File: config.mk
export PLATFORM = asap7
export DESIGN_NAME = store_buffer
export DESIGN_NICKNAME = d
export VERILOG_FILES = /design/src/rtl/sb_pkg.sv /design/src/rtl/sb_lane_align.sv /design/src/rtl/store_buffer.sv
export SDC_FILE = /design/constraint.sdc
export NUM_CORES = 1
export LEC_CHECK = 0
export ABC_CLOCK_PERIOD_IN_PS = 660
export BUFFER_PORTS_ARGS = -buffer_cell BUFx2_ASAP7_75t_R
export CAP_MARGIN = 20
export CORE_MARGIN = 1
export CORE_UTILIZATION = 55
export CORNER = TC
export CTS_BUF_LIST = BUFx8_ASAP7_75t_R BUFx16f_ASAP7_75t_R
export DETAILED_ROUTE_END_ITERATION = 8
export GPL_TIMING_DRIVEN = 1
export PLACE_DENSITY = 0.79
export SETUP_SLACK_MARGIN = 20.0
export SYNTH_ARGS = -nofsm -noshare
export SYNTH_HDL_FRONTEND = slang
export SYNTH_SLANG_ARGS = --single-unit
File: constraint.sdc
# times in ps, capacitances in fF
create_clock -name clk -period 660 [get_ports clk]
set_input_delay 66 -clock clk [delete_from_list [all_inputs] [get_ports clk]]
set_output_delay 66 -clock clk [all_outputs]
set_load 10 [all_outputs]
File: src/rtl/sb_pkg.sv
// Shared types and constants for the store buffer and its lane aligner.
// Entry fields are sized from SB_W, so the top's W must match SB_W.
package sb_pkg;

  localparam int SB_W     = 32;
  localparam int SB_DEPTH = 4;
  localparam int SB_PTR_W = $clog2(SB_DEPTH);

  localparam logic [2:0] F3_SB = 3'b000;
  localparam logic [2:0] F3_SH = 3'b001;
  localparam logic [2:0] F3_SW = 3'b010;

  typedef struct packed {
    logic            valid;
    logic [SB_W-1:0] addr;
    logic [SB_W-1:0] data;
    logic [3:0]      byte_en;
  } sb_entry_t;

  function automatic logic size_ok(input logic [2:0] f3);
    return (f3 == F3_SB) || (f3 == F3_SH) || (f3 == F3_SW);
  endfunction

endpackage

File: src/rtl/sb_lane_align.sv
// Places sb/sh/sw store data onto byte lanes and builds the byte enables.
// Latency: combinational.
// Backpressure: none; unsupported sizes produce zero enables.
module sb_lane_align
  import sb_pkg::*;
#(
  parameter int W = SB_W
) (
  input  logic [2:0]   funct3,
  input  logic [1:0]   addr_lo,
  input  logic [W-1:0] wdata,
  output logic [W-1:0] adata,
  output logic [3:0]   byte_en
);

  always_comb begin
    adata   = '0;
    byte_en = '0;
    case (funct3)
      F3_SB: begin
        byte_en = 4'b0001 << addr_lo;
        adata   = {4{wdata[7:0]}};
      end
      F3_SH: begin
        // addr_lo[0] is ignored for halfwords
        byte_en = 4'b0011 << {addr_lo[1], 1'b0};
        adata   = {2{wdata[15:0]}};
      end
      F3_SW: begin
        byte_en = 4'b1111;
        adata   = wdata;
      end
      default: ;
    endcase
  end

endmodule

File: src/rtl/store_buffer.sv
// Store write buffer between MEM and data memory; STORE_MERGE_EN enables youngest-entry merging.
// Latency: a store accepted at edge N is presented on MemReq in cycle N+1.
// Backpressure: StallSB when full (judged on registered count) or when a load hits a pending word.
module store_buffer
  import sb_pkg::*;
#(
  parameter int W     = SB_W,
  parameter int DEPTH = SB_DEPTH
) (
  input  logic         clk,
  input  logic         rst,
  input  logic         MemWriteM,
  input  logic         MemReadM,
  input  logic [2:0]   Funct3M,
  input  logic [W-1:0] ALUResultM,
  input  logic [W-1:0] WriteDataM,
  output logic         StallSB,
  output logic         SBEmpty,
  output logic         MemReq,
  input  logic         MemAck,
  output logic [W-1:0] MemAddr,
  output logic [W-1:0] MemWData,
  output logic [3:0]   MemByteEn
);

  localparam int PW = $clog2(DEPTH);

  sb_entry_t     q [DEPTH];
  logic [PW-1:0] head, tail, young;
  logic [PW:0]   count;

  logic [W-1:0]  waddr, adata, lane_mask;
  logic [3:0]    abe;
  logic          wr_ok, full, push, pop, merge, hit, conflict;

  sb_lane_align #(.W(W)) u_align (
    .funct3  (Funct3M),
    .addr_lo (ALUResultM[1:0]),
    .wdata   (WriteDataM),
    .adata   (adata),
    .byte_en (abe)
  );

  assign waddr = {ALUResultM[W-1:2], 2'b00};
  assign wr_ok = MemWriteM && size_ok(Funct3M);
  assign full  = (count == (PW+1)'(DEPTH));
  assign young = tail - 1'b1;

`ifdef STORE_MERGE_EN
  // count>1 guarantees the youngest entry is not the head being presented
  assign merge = wr_ok && (count > (PW+1)'(1)) && q[young].valid && (q[young].addr == waddr);
`else
  assign merge = 1'b0;
`endif

  assign push = wr_ok && !full && !merge;
  assign pop  = MemReq && MemAck;

  always_comb begin
    hit = 1'b0;
    for (int i = 0; i < DEPTH; i++)
      if (q[i].valid && (q[i].addr == waddr))
        hit = 1'b1;
    lane_mask = '0;
    for (int b = 0; b < 4; b++)
      lane_mask[8*b +: 8] = {8{abe[b]}};
  end

  assign conflict = MemReadM && hit;
  assign StallSB  = (wr_ok && full && !merge) || conflict;
  assign SBEmpty  = (count == '0);
  assign MemReq   = (count != '0);

  assign MemAddr   = MemReq ? q[head].addr    : '0;
  assign MemWData  = MemReq ? q[head].data    : '0;
  assign MemByteEn = MemReq ? q[head].byte_en : '0;

  always_ff @(posedge clk) begin
    if (rst) begin
      head  <= '0;
      tail  <= '0;
      count <= '0;
      for (int i = 0; i < DEPTH; i++)
        q[i] <= '0;
    end else begin
      if (push) begin
        q[tail] <= '{valid: 1'b1, addr: waddr, data: adata, byte_en: abe};
        tail    <= tail + 1'b1;
      end
      if (merge) begin
        q[young].data    <= (q[young].data & ~lane_mask) | (adata & lane_mask);
        q[young].byte_en <= q[young].byte_en | abe;
      end
      if (pop) begin
        q[head].valid <= 1'b0;
        head          <= head + 1'b1;
      end
      case ({push, pop})
        2'b10:   count <= count + 1'b1;
        2'b01:   count <= count - 1'b1;
        default: ;
      endcase
    end
  end

endmodule

==> reports/metrics.cfg, run 1 <==
[timing]
min_period_ps = 566
clock_skew_ps = 6.91
setup_viol = 0
max_slew.worst_pin.slew_ps = 251
relSlewSlack = 0.214
fmax_mhz = 1770
slew_viol_final = 0
holdWs_ps = 18.5
tns_ps = 0
final_min_period_over_clock_period = 0.858
layout_setup_ws_ps = 93.8
hold_viol = 0
rsz0062_at_grt = false

[floorplan]
core-area_um2 = 404
die_area_um2 = 494
die_w_um = 22.2
start_util = 0.558
die_h_um = 22.2
rows = 74
io_pins = 143

[cts]
root_buffer = BUFx8
cts.sinks = 277
clk_pin_slew_worst_paths_ps = 16
numCtsBuffers = 35
cts_tree = built
clk_latency_ps = 84
holdBufCountCts = 0
htreeDepth = 2
cts_resized = 0
post-cts-setup-buffer-count = 0
clockBufferDepth = 3

[route]
postRouteWirelength_um = 5530
route.m4.wl_um = 681
drc = 0
route.m3.wl_um = 2740
drt-initial-drc-count = 544
detail_route.vias_per_cell = 8.65
avgRoutedWirePerCell_um = 2.83
ant_nets = 0
num_vias = 16900
first_pass_iters = 4
m2_length_um = 1930

[pwr]
vdd_drop_max_v = 0.00182
p_switching_mw = 0.416
pwr-share-clk = 0.307
total_power_mw = 1.28
swShare = 0.326
power_frac_comb = 0.264
power.internal_mw = 0.861
power.leakage_nw = 236
p_seq_frac = 0.429
p_per_area_nw_per_um2 = 5420

[cells_and_area]
final_common_cell = DFFHQNx1
syn_to_final_growth_pct = 4.62
layout-drive-gt1-share = 0.395
n_antenna_cell = 0
fillCellCount = 2055
final_cell_mix = DFFHQNx1 (275), OA211x2 (196), OA21x2 (185), INVx1 (171), AO21x1 (155)
fin_nets = 1855

[worst_setup_path]
critPathMaxStageDelay_ps = 126
r2r_cells = 7
critPathLaunchType = flop
rr_endpoint = q[2][21]
worstPathRequired_ps = 594
reg2reg_slack_ps = 262
end_kind = primary output
path_class = reg2out
slowest_stage = DFFHQNx3
crit_buf_inv = 2
crit_chain = BUFx24 -> OA211x2 -> OA21x2 -> BUFx2
critPathCapture = MemAddr[8]
path_max_fanout = 136
r2r_start = count[0]
crit_arrival_ps = 500
critical-path-top-delay-family = flip-flops
cp_num_cells = 4

[yosys]
synthCells = 1767
ys_async_sr_fraction = 0
ys.warnings.count = 1
avgSynthCellArea_um2 = 0.127
ys_types = 36
synthesis.area_um2 = 225
synth-seq-cells = 277
yosysTopAreaCellShare = 0.359
ys.flop_type = DFFHQNx1
synth-seq-area-share = 0.359
synthTopCellsByArea = DFFHQNx1 (36%), OA211x2 (10%), OA21x2 (8.4%)
synth_top_cell_by_area = DFFHQNx1

[global_route]
grt_pass1_vias = 14800
grt_overflow = 0
grt.total_usage = 0.130
grt_max_degree = 137
grt_first_pass_wirelength_um = 8270

[hold_path]
hp-class = in2reg

[placement]
place_ws_ps = 192
place.gp.congestion = 0.583
hpwl_um = 3570
port_buffers = 140

[job]
maxCapViolCount = 0

[outcome]
status = finished clean

[worst min-delay path by stage]
| stage | start | slack, ps | to | depth (start not counted) |
|---|---|---|---|---|
| global placement | q[0][18] | 65 | q[0][18] | 2 |
| finish | ALUResultM[13] | 18 | q[2][47] | 2 |
| floorplan | q[0][13] | 64 | q[0][13] | 2 |
| CTS | ALUResultM[13] | 15 | q[2][47] | 2 |
| detailed placement | q[1][13] | 65 | q[1][13] | 2 |
| global route | WriteDataM[0] | 15 | q[2][4] | 2 |
[flip-flops by register name (all words and copies together) (netlist names), named ones only]
name   cells
count      3
head       2
tail       2
q        268
[cells by family (layout without fill, tap and decap cells)]
logic type / after synthesis / count (layout) / synth area share
other cells: 1 / 2 / 0.000194
flops: 277 / 277 / 0.359
simple gates: 327 / 327 / 0.131
buf+inv: 343 / 379 / 0.0968
compound gates: 735 / 735 / 0.354
xor+xnor: 84 / 84 / 0.0598
[synthesized netlist by cell type, drive strengths merged (2+ instances only)]
| cell | n |
|---|---|
| OR3 | 26 |
| OAI22 | 14 |
| AO221 | 9 |
| OR4 | 22 |
| BUF | 184 |
| INV | 159 |
| OA211 | 196 |
| OAI21 | 131 |
| AND2 | 29 |
| AO22 | 28 |
| NAND3 | 2 |
| OA21 | 185 |
| AO21 | 156 |
| AOI21 | 3 |
| DFFHQN | 277 |
| NOR2 | 17 |
| NAND2 | 141 |
| AO32 | 11 |
| OR5 | 9 |
| OR2 | 4 |
| XNOR2 | 83 |
| AND3 | 75 |
[power by group through the flow]
stage	clock network, mW	logic [mW]	registers, mW
after floorplan	0	0.292	0.556
after global placement	0	0.333	0.563
after detailed placement	0	0.334	0.564
after CTS	0.391	0.335	0.548
after global routing	0.408	0.348	0.549
final	0.392	0.337	0.548
[stage by stage]
stage | util | instance area, µm² | std cells
after floorplan | - | 225 | 1768
after global placement | 0.564 | 228 | 1894
after detailed placement | 0.564 | 228 | 1894
after CTS | 0.584 | 236 | 1952
after global routing | 0.584 | 236 | 1952
final | 0.584 | 236 | 1952
[cell type report]
class                      count  area, µm²  area share
inverter                     159       7.01      0.0298
multi-input combinational   1146        123       0.520
tap                          148       4.32      0.0183
sequential                   277       80.8       0.343
tie                            2     0.0875    0.000371
clock inverter                18      0.860     0.00365
clock buffer                  40       7.00      0.0297
timing repair buffer         162       12.9      0.0548
[routing by layer]
metal / GRT usage / part of all wire
M2: 0.300 / 0.35
M3: 0.267 / 0.50
M4: 0.0364 / 0.12
M5: 0.0280 / 0.030
M6: 0 / 0
M7: 0 / 0
Note: power is estimated with default switching activity, not from simulation.
==> inputs of run 2 (changes only) <==
Settings changed: ABC_AREA set to 1.
==> run 2 against run 1 <==
Non-clock buffer count did not move. Power fell by 9.8%. Final cell count fell by 6.6%. Core utilization rose by 0.16 points. Largest cell class unchanged.
==> reports/metrics.cfg, run 2 <==
[outcome]
status = finished clean

[yosys]
synthesis.area_um2 = 217  ; -3.4%
synth-seq-area-share = 0.371  ; +0.0127
yosysTopAreaCellShare = 0.371  ; +0.0127
synthTopCellsByArea = DFFHQNx1 (37%), OAI22x1 (13%), AO21x1 (11%)
ys_async_sr_fraction = 0  ; unchanged
synth_top_cell_by_area = DFFHQNx1
ys_types = 29  ; -19%
ys.warnings.count = 1  ; unchanged
synthCells = 1610  ; -8.9%
synth-seq-cells = 277  ; unchanged
avgSynthCellArea_um2 = 0.135  ; +6.0%
ys.flop_type = DFFHQNx1
post-synth-top-count-cell = DFFHQNx1
ys_top_cells_by_count = DFFHQNx1 (277), AO21x1 (267), OAI22x1 (198)

[route]
avgRoutedWirePerCell_um = 2.94  ; +3.9%
ant_nets = 0  ; unchanged
postRouteWirelength_um = 5360  ; -3.0%
num_vias = 15900  ; -6.1%
detail_route.vias_per_cell = 8.70  ; +0.53%
first_pass_iters = 4  ; unchanged
drc = 0  ; unchanged
drt-initial-drc-count = 347  ; -36%

[worst_setup_path]
crit_path_frequent_cell = AO21x1
worstPathRequired_ps = 594  ; about the same
path_max_fanout = 45  ; -67%
critPathMaxStageDelay_ps = 90  ; -36 ps
crit_arrival_ps = 414  ; -86 ps
end_kind = primary output
path_class = reg2out
crit_chain = INVx2 -> BUFx3 -> AO21x1 -> AO21x1 -> AOI21x1 -> BUFx2
critPathLaunchType = flop
slowest_stage = INVx2

[timing]
slew_viol_final = 0  ; unchanged
tns_ps = 0  ; unchanged
final_min_period_over_clock_period = 0.727  ; -0.131
rsz0062_at_grt = false
hold_viol = 0  ; unchanged
max_slew.worst_pin.slew_ps = 236  ; -15.0 ps
min_period_ps = 480  ; -86.4 ps
relSlewSlack = 0.261  ; +0.0469
setup_viol = 0  ; unchanged
clock_skew_ps = 5.38  ; -1.53 ps
fmax_mhz = 2080  ; +18%

[pwr]
power.leakage_nw = 197  ; -17%
vdd_drop_max_v = 0.00199  ; +9.7%
p_per_area_nw_per_um2 = 5040  ; -7.0%

[cells_and_area]
final_cell_mix = DFFHQNx1 (275), AO21x1 (267), OAI22x1 (198), NOR2x1 (142), BUFx2 (140)
largest_register_ffs = 268  ; unchanged
top_register = q
fillCellCount = 1934  ; -5.9%
fin_nets = 1724  ; -7.1%
final_common_cell = DFFHQNx1
reg_top3 = q x268, count x3
syn_to_final_growth_pct = 5.16
layout-drive-gt1-share = 0.204  ; -0.191
layout.cells.non_filler = 1823  ; -6.6%
n_antenna_cell = 0  ; unchanged

[cts]
cts_resized = 0  ; unchanged
holdBufCountCts = 0  ; unchanged
root_buffer = BUFx8
numCtsBuffers = 34  ; -2.9%
cts.sinks = 277  ; unchanged
htreeDepth = 2  ; unchanged
clk_pin_slew_worst_paths_ps = 16  ; about the same
clockBufferDepth = 3  ; unchanged
clk_latency_ps = 83  ; about the same
cts_tree = built
post-cts-setup-buffer-count = 0  ; unchanged

[floorplan]
start_util = 0.557  ; -0.00135
rows = 73  ; -1.4%
core-area_um2 = 391  ; -3.2%
die_w_um = 21.9  ; -1.6%
die_area_um2 = 479  ; -3.1%
die_h_um = 21.9  ; -1.6%
io_pins = 143  ; unchanged

[global_route]
m3_usage = 0.271  ; +0.00416
grt_first_pass_wirelength_um = 8080  ; -2.3%
grt_max_degree = 133  ; -2.9%
gr-usage-m2 = 0.318  ; +0.0175
grt_pass1_vias = 14200  ; -3.6%
grt.busiest_layer = M2
grt_overflow = 0  ; unchanged
gr-usage-m4 = 0.0315  ; -0.00491
grt.total_usage = 0.133  ; +0.00266

[placement]
placed_cells = 1762  ; -7.0%
port_buffers = 140  ; unchanged
hpwl_um = 3550  ; -0.79%
place.gp.congestion = 0.607  ; +4.0%

[job]
maxCapViolCount = 0  ; unchanged

[hold_path]
hp-class = in2reg

[run 2: cell count changes after synthesis, moves of 56 or more]
| cell | change |
|---|---|
| INVx1 | -87 |
| OAI21x1 | -60 |
| XNOR2x2 | -83 |
| AO21x1 | +112 |
| XOR2x2 | +56 |
| OAI22x1 | +184 |
| AOI21x1 | +71 |
| OA211x2 | -188 |
| AND3x1 | -65 |
| NOR2x1 | +125 |
| OA21x2 | -169 |
[run 2: final timing paths]
kind	startpoint	endpoint	slack, ps	depth (start not counted)
setup reg to reg	count[0]	q[1][10]	232	6
hold / removal	WriteDataM[0]	q[3][4]	26	3
hold reg to reg	q[0][3]	q[0][3]	53	1
setup / recovery	flop	MemWData[2]	180	6
[run 2: logic make-up after synthesis]
family / count (synthesis) / share of synthesized area
compound gates: 662 / 0.348
other cells: 1 / 0.000201
simple gates: 382 / 0.157
buf+inv: 231 / 0.0809
xor+xnor: 57 / 0.0420
flops: 277 / 0.371
[run 2: layout make-up]
class | count | area [µm²] | share of cell area
clock buffer | 43 | 7.52 | 0.0329
clock inverter | 18 | 0.948 | 0.00414
inverter | 74 | 3.35 | 0.0147
multi-input combinational | 1101 | 119 | 0.521
sequential | 277 | 80.8 | 0.353
tap | 146 | 4.26 | 0.0186
tie | 2 | 0.0875 | 0.000383
timing repair buffer | 162 | 12.7 | 0.0553
[run 2: power breakdown]
part           internal [mW]  switching (mW)  total [mW]
combinational         0.0713           0.154       0.225
clock                  0.226           0.184       0.410
sequential             0.510         0.00782       0.518
[run 2: stage by stage]
stage | hold slack [ps] | power, mW | utilization | cell area, µm² | setup slack [ps]
6_report | 25.7 | 1.15 | 0.585 | 229 | 180
5_1_grt | 22.0 | 1.18 | 0.585 | 229 | 163
4_1_cts | 21.4 | 1.15 | 0.585 | 229 | 181
3_5_place_dp | 52.9 | 0.757 | 0.564 | 220 | 212
3_3_place_gp | 52.9 | 0.756 | 0.564 | 220 | 217
2_1_floorplan | 51.1 | 0.725 | - | 218 | 313
[run 2: critical path: cells and delay by family, from the launching register on]
kind                   cells  cell delay, ps
AOI/OAI and AO/OA          3              60
DFF                        1              62
buffers and inverters      3             198
[run 2: layer usage]
| metal | vias up | wire, µm |
|---|---|---|
| M1 | 5695 | - |
| M5 | 0 | 136 |
| M6 | 0 | 0 |
| M7 | - | 0 |
| M4 | 152 | 690 |
| M3 | 1309 | 2650 |
| M2 | 8704 | 1890 |
==> inputs of run 3 (changes only) <==
Settings changed: ABC_AREA 1 to 0, ABC_CLOCK_PERIOD_IN_PS 660 to 460.
Clock period 660 ps to 460 ps, I/O delays scaled along.
==> run 3 against run 2 <==
Combinational power grew 120%. Die area grew 3.2%. Worst setup slack lost 170 ps. Largest power group unchanged. Final cell count grew 9.7%. Flip-flop and latch count is the same. Clock skew grew 0.71 ps. Power grew 58%. Register-to-register slack lost 130 ps. Clock-buffer cell count shrank 5. Hold slack lost 22 ps. Global-route usage shrank 0.083 points. Routed wire length grew 5.1%.
==> reports/metrics.cfg, run 3 (synthesis results as in run 1) <==
[timing]
min_period_ps = 446
rsz0062_at_grt = true
hold_viol = 0  ; unchanged
slew_viol_final = 0  ; unchanged
clock_skew_ps = 6.10  ; +0.712 ps
relSlewSlack = 0.314  ; +0.0525
setup_viol = 0  ; unchanged
fmax_mhz = 2240
max_slew.worst_pin.slew_ps = 220  ; -16.8 ps
final_min_period_over_clock_period = 0.970
tns_ps = 0  ; unchanged

[cts]
cts_tree = built
cts.sinks = 277  ; unchanged
clk_latency_ps = 83  ; about the same
htreeDepth = 2  ; unchanged
root_buffer = BUFx8
clk_pin_slew_worst_paths_ps = 15  ; about the same
numCtsBuffers = 34  ; unchanged
clockBufferDepth = 3  ; unchanged

[worst_setup_path]
path_max_fanout = 60  ; +33%
worstPathRequired_ps = 414  ; -180 ps
critPathLaunchType = flop
path_class = reg2out
end_kind = primary output
crit_arrival_ps = 400  ; -14 ps

[cells_and_area]
top_register = q
layout.cells.non_filler = 2000  ; +9.7%
final_cell_mix = DFFHQNx1 (275), OA211x2 (196), OA21x2 (185), INVx1 (168), BUFx2 (160)
final_cell_area_um2 = 240  ; +4.8%
multi_input_comb_area_um2 = 123  ; +3.1%
fillCellCount = 2034  ; +5.2%
fin_nets = 1908  ; +11%
largest_register_ffs = 268  ; unchanged
layout.area.seq_um2 = 80.8  ; unchanged
n_antenna_cell = 0  ; unchanged
reg_top3 = q x268, count x3
final_common_cell = DFFHQNx1
layout-drive-gt1-share = 0.413  ; +0.209
syn_to_final_growth_pct = 6.47

[route]
detail_route.vias_per_cell = 8.63  ; -0.80%
avgRoutedWirePerCell_um = 2.82  ; -4.2%
drc = 0  ; unchanged
ant_nets = 0  ; unchanged
first_pass_iters = 4  ; unchanged
num_vias = 17300  ; +8.8%
drt-initial-drc-count = 552  ; +59%
postRouteWirelength_um = 5640  ; +5.1%

[global_route]
grt.total_usage = 0.132  ; -0.000828
gr-usage-m4 = 0.0314  ; -0.0000488
grt_overflow = 0  ; unchanged
gr-usage-m2 = 0.302  ; -0.0159
m3_usage = 0.271  ; +0.000769
grt_max_degree = 115  ; -14%
grt_first_pass_wirelength_um = 8400  ; +4.0%
grt_pass1_vias = 15100  ; +6.2%
grt.busiest_layer = M2

[floorplan]
io_pins = 143  ; unchanged
die_h_um = 22.2  ; +1.6%
die_area_um2 = 494  ; +3.2%
die_w_um = 22.2  ; +1.6%
core-area_um2 = 404  ; +3.3%
rows = 74  ; +1.4%
start_util = 0.558  ; +0.00135

[pwr]
p_per_area_nw_per_um2 = 7580  ; +50%
power.leakage_nw = 243  ; +23%
vdd_drop_max_v = 0.00288  ; +45%

[placement]
hpwl_um = 3570  ; +0.64%
place.gp.congestion = 0.628  ; +3.5%
port_buffers = 140  ; unchanged
placed_cells = 1897  ; +7.7%
placed_cell_area_um2 = 228  ; +3.6%

[job]
maxCapViolCount = 0  ; unchanged

[hold_path]
hp-class = in2reg

[outcome]
status = finished clean

## run 3: what timing repair did
action,in CTS,in global routing
pin swaps,3,2
gates resized for setup,3,2
setup buffers,8,21
endpoints found under the hold margin,43,1
setup endpoints to repair,1,62
hold buffers,21,1
## run 3: stage by stage
stage / hold slack [ps] / total power, mW / utilization / setup slack [ps]
global route: 0.0377 / 1.86 / 0.594 / 19.2
floorplan: 54.2 / 1.22 / - / 122
detailed placement: 65.2 / 1.29 / 0.565 / 66.0
CTS: 0.194 / 1.81 / 0.589 / 23.2
global placement: 65.3 / 1.28 / 0.565 / 69.5
finish: 3.17 / 1.82 / 0.594 / 13.8
## run 3: final cells by class
class,count,area share
inverters,159,0.0293
multi-input cells,1146,0.512
well taps,148,0.0180
clock buffers,38,0.0277
repair buffers,216,0.0730
flip-flops and latches,277,0.337
tie cells,2,0.000365
clock inverters,14,0.00274
## run 3: critical path, stage by stage, from the launching register on
cell      delay, ps
DFFHQNx3         88
BUFx3            31
BUFx6f           30
OA211x2          63
OA21x2           26
BUFx2            35
## run 3: worst paths after layout
path | startpoint | end | slack (ps) | depth (start not counted)
setup / recovery | flop | MemWData[23] | 14 | 5
hold / removal | ALUResultM[26] | q[2][60] | 3 | 2
setup reg to reg | count[0] | q[1][66] | 102 | 7
hold reg to reg | q[0][13] | q[0][13] | 66 | 2
## run 3: power breakdown
group | internal, mW | switching, mW | leakage, nW | total (mW)
clock | 0.285 | 0.252 | 9.51 | 0.537
combinational | 0.186 | 0.312 | 172 | 0.499
sequential | 0.754 | 0.0291 | 61.2 | 0.783
## run 3: routing by layer
metal / wire, µm / share of wire
M3: 2790 / 0.49
M6: 1 / 0.00018
M7: 0 / 0
M2: 1910 / 0.34
M4: 737 / 0.13
M5: 200 / 0.035
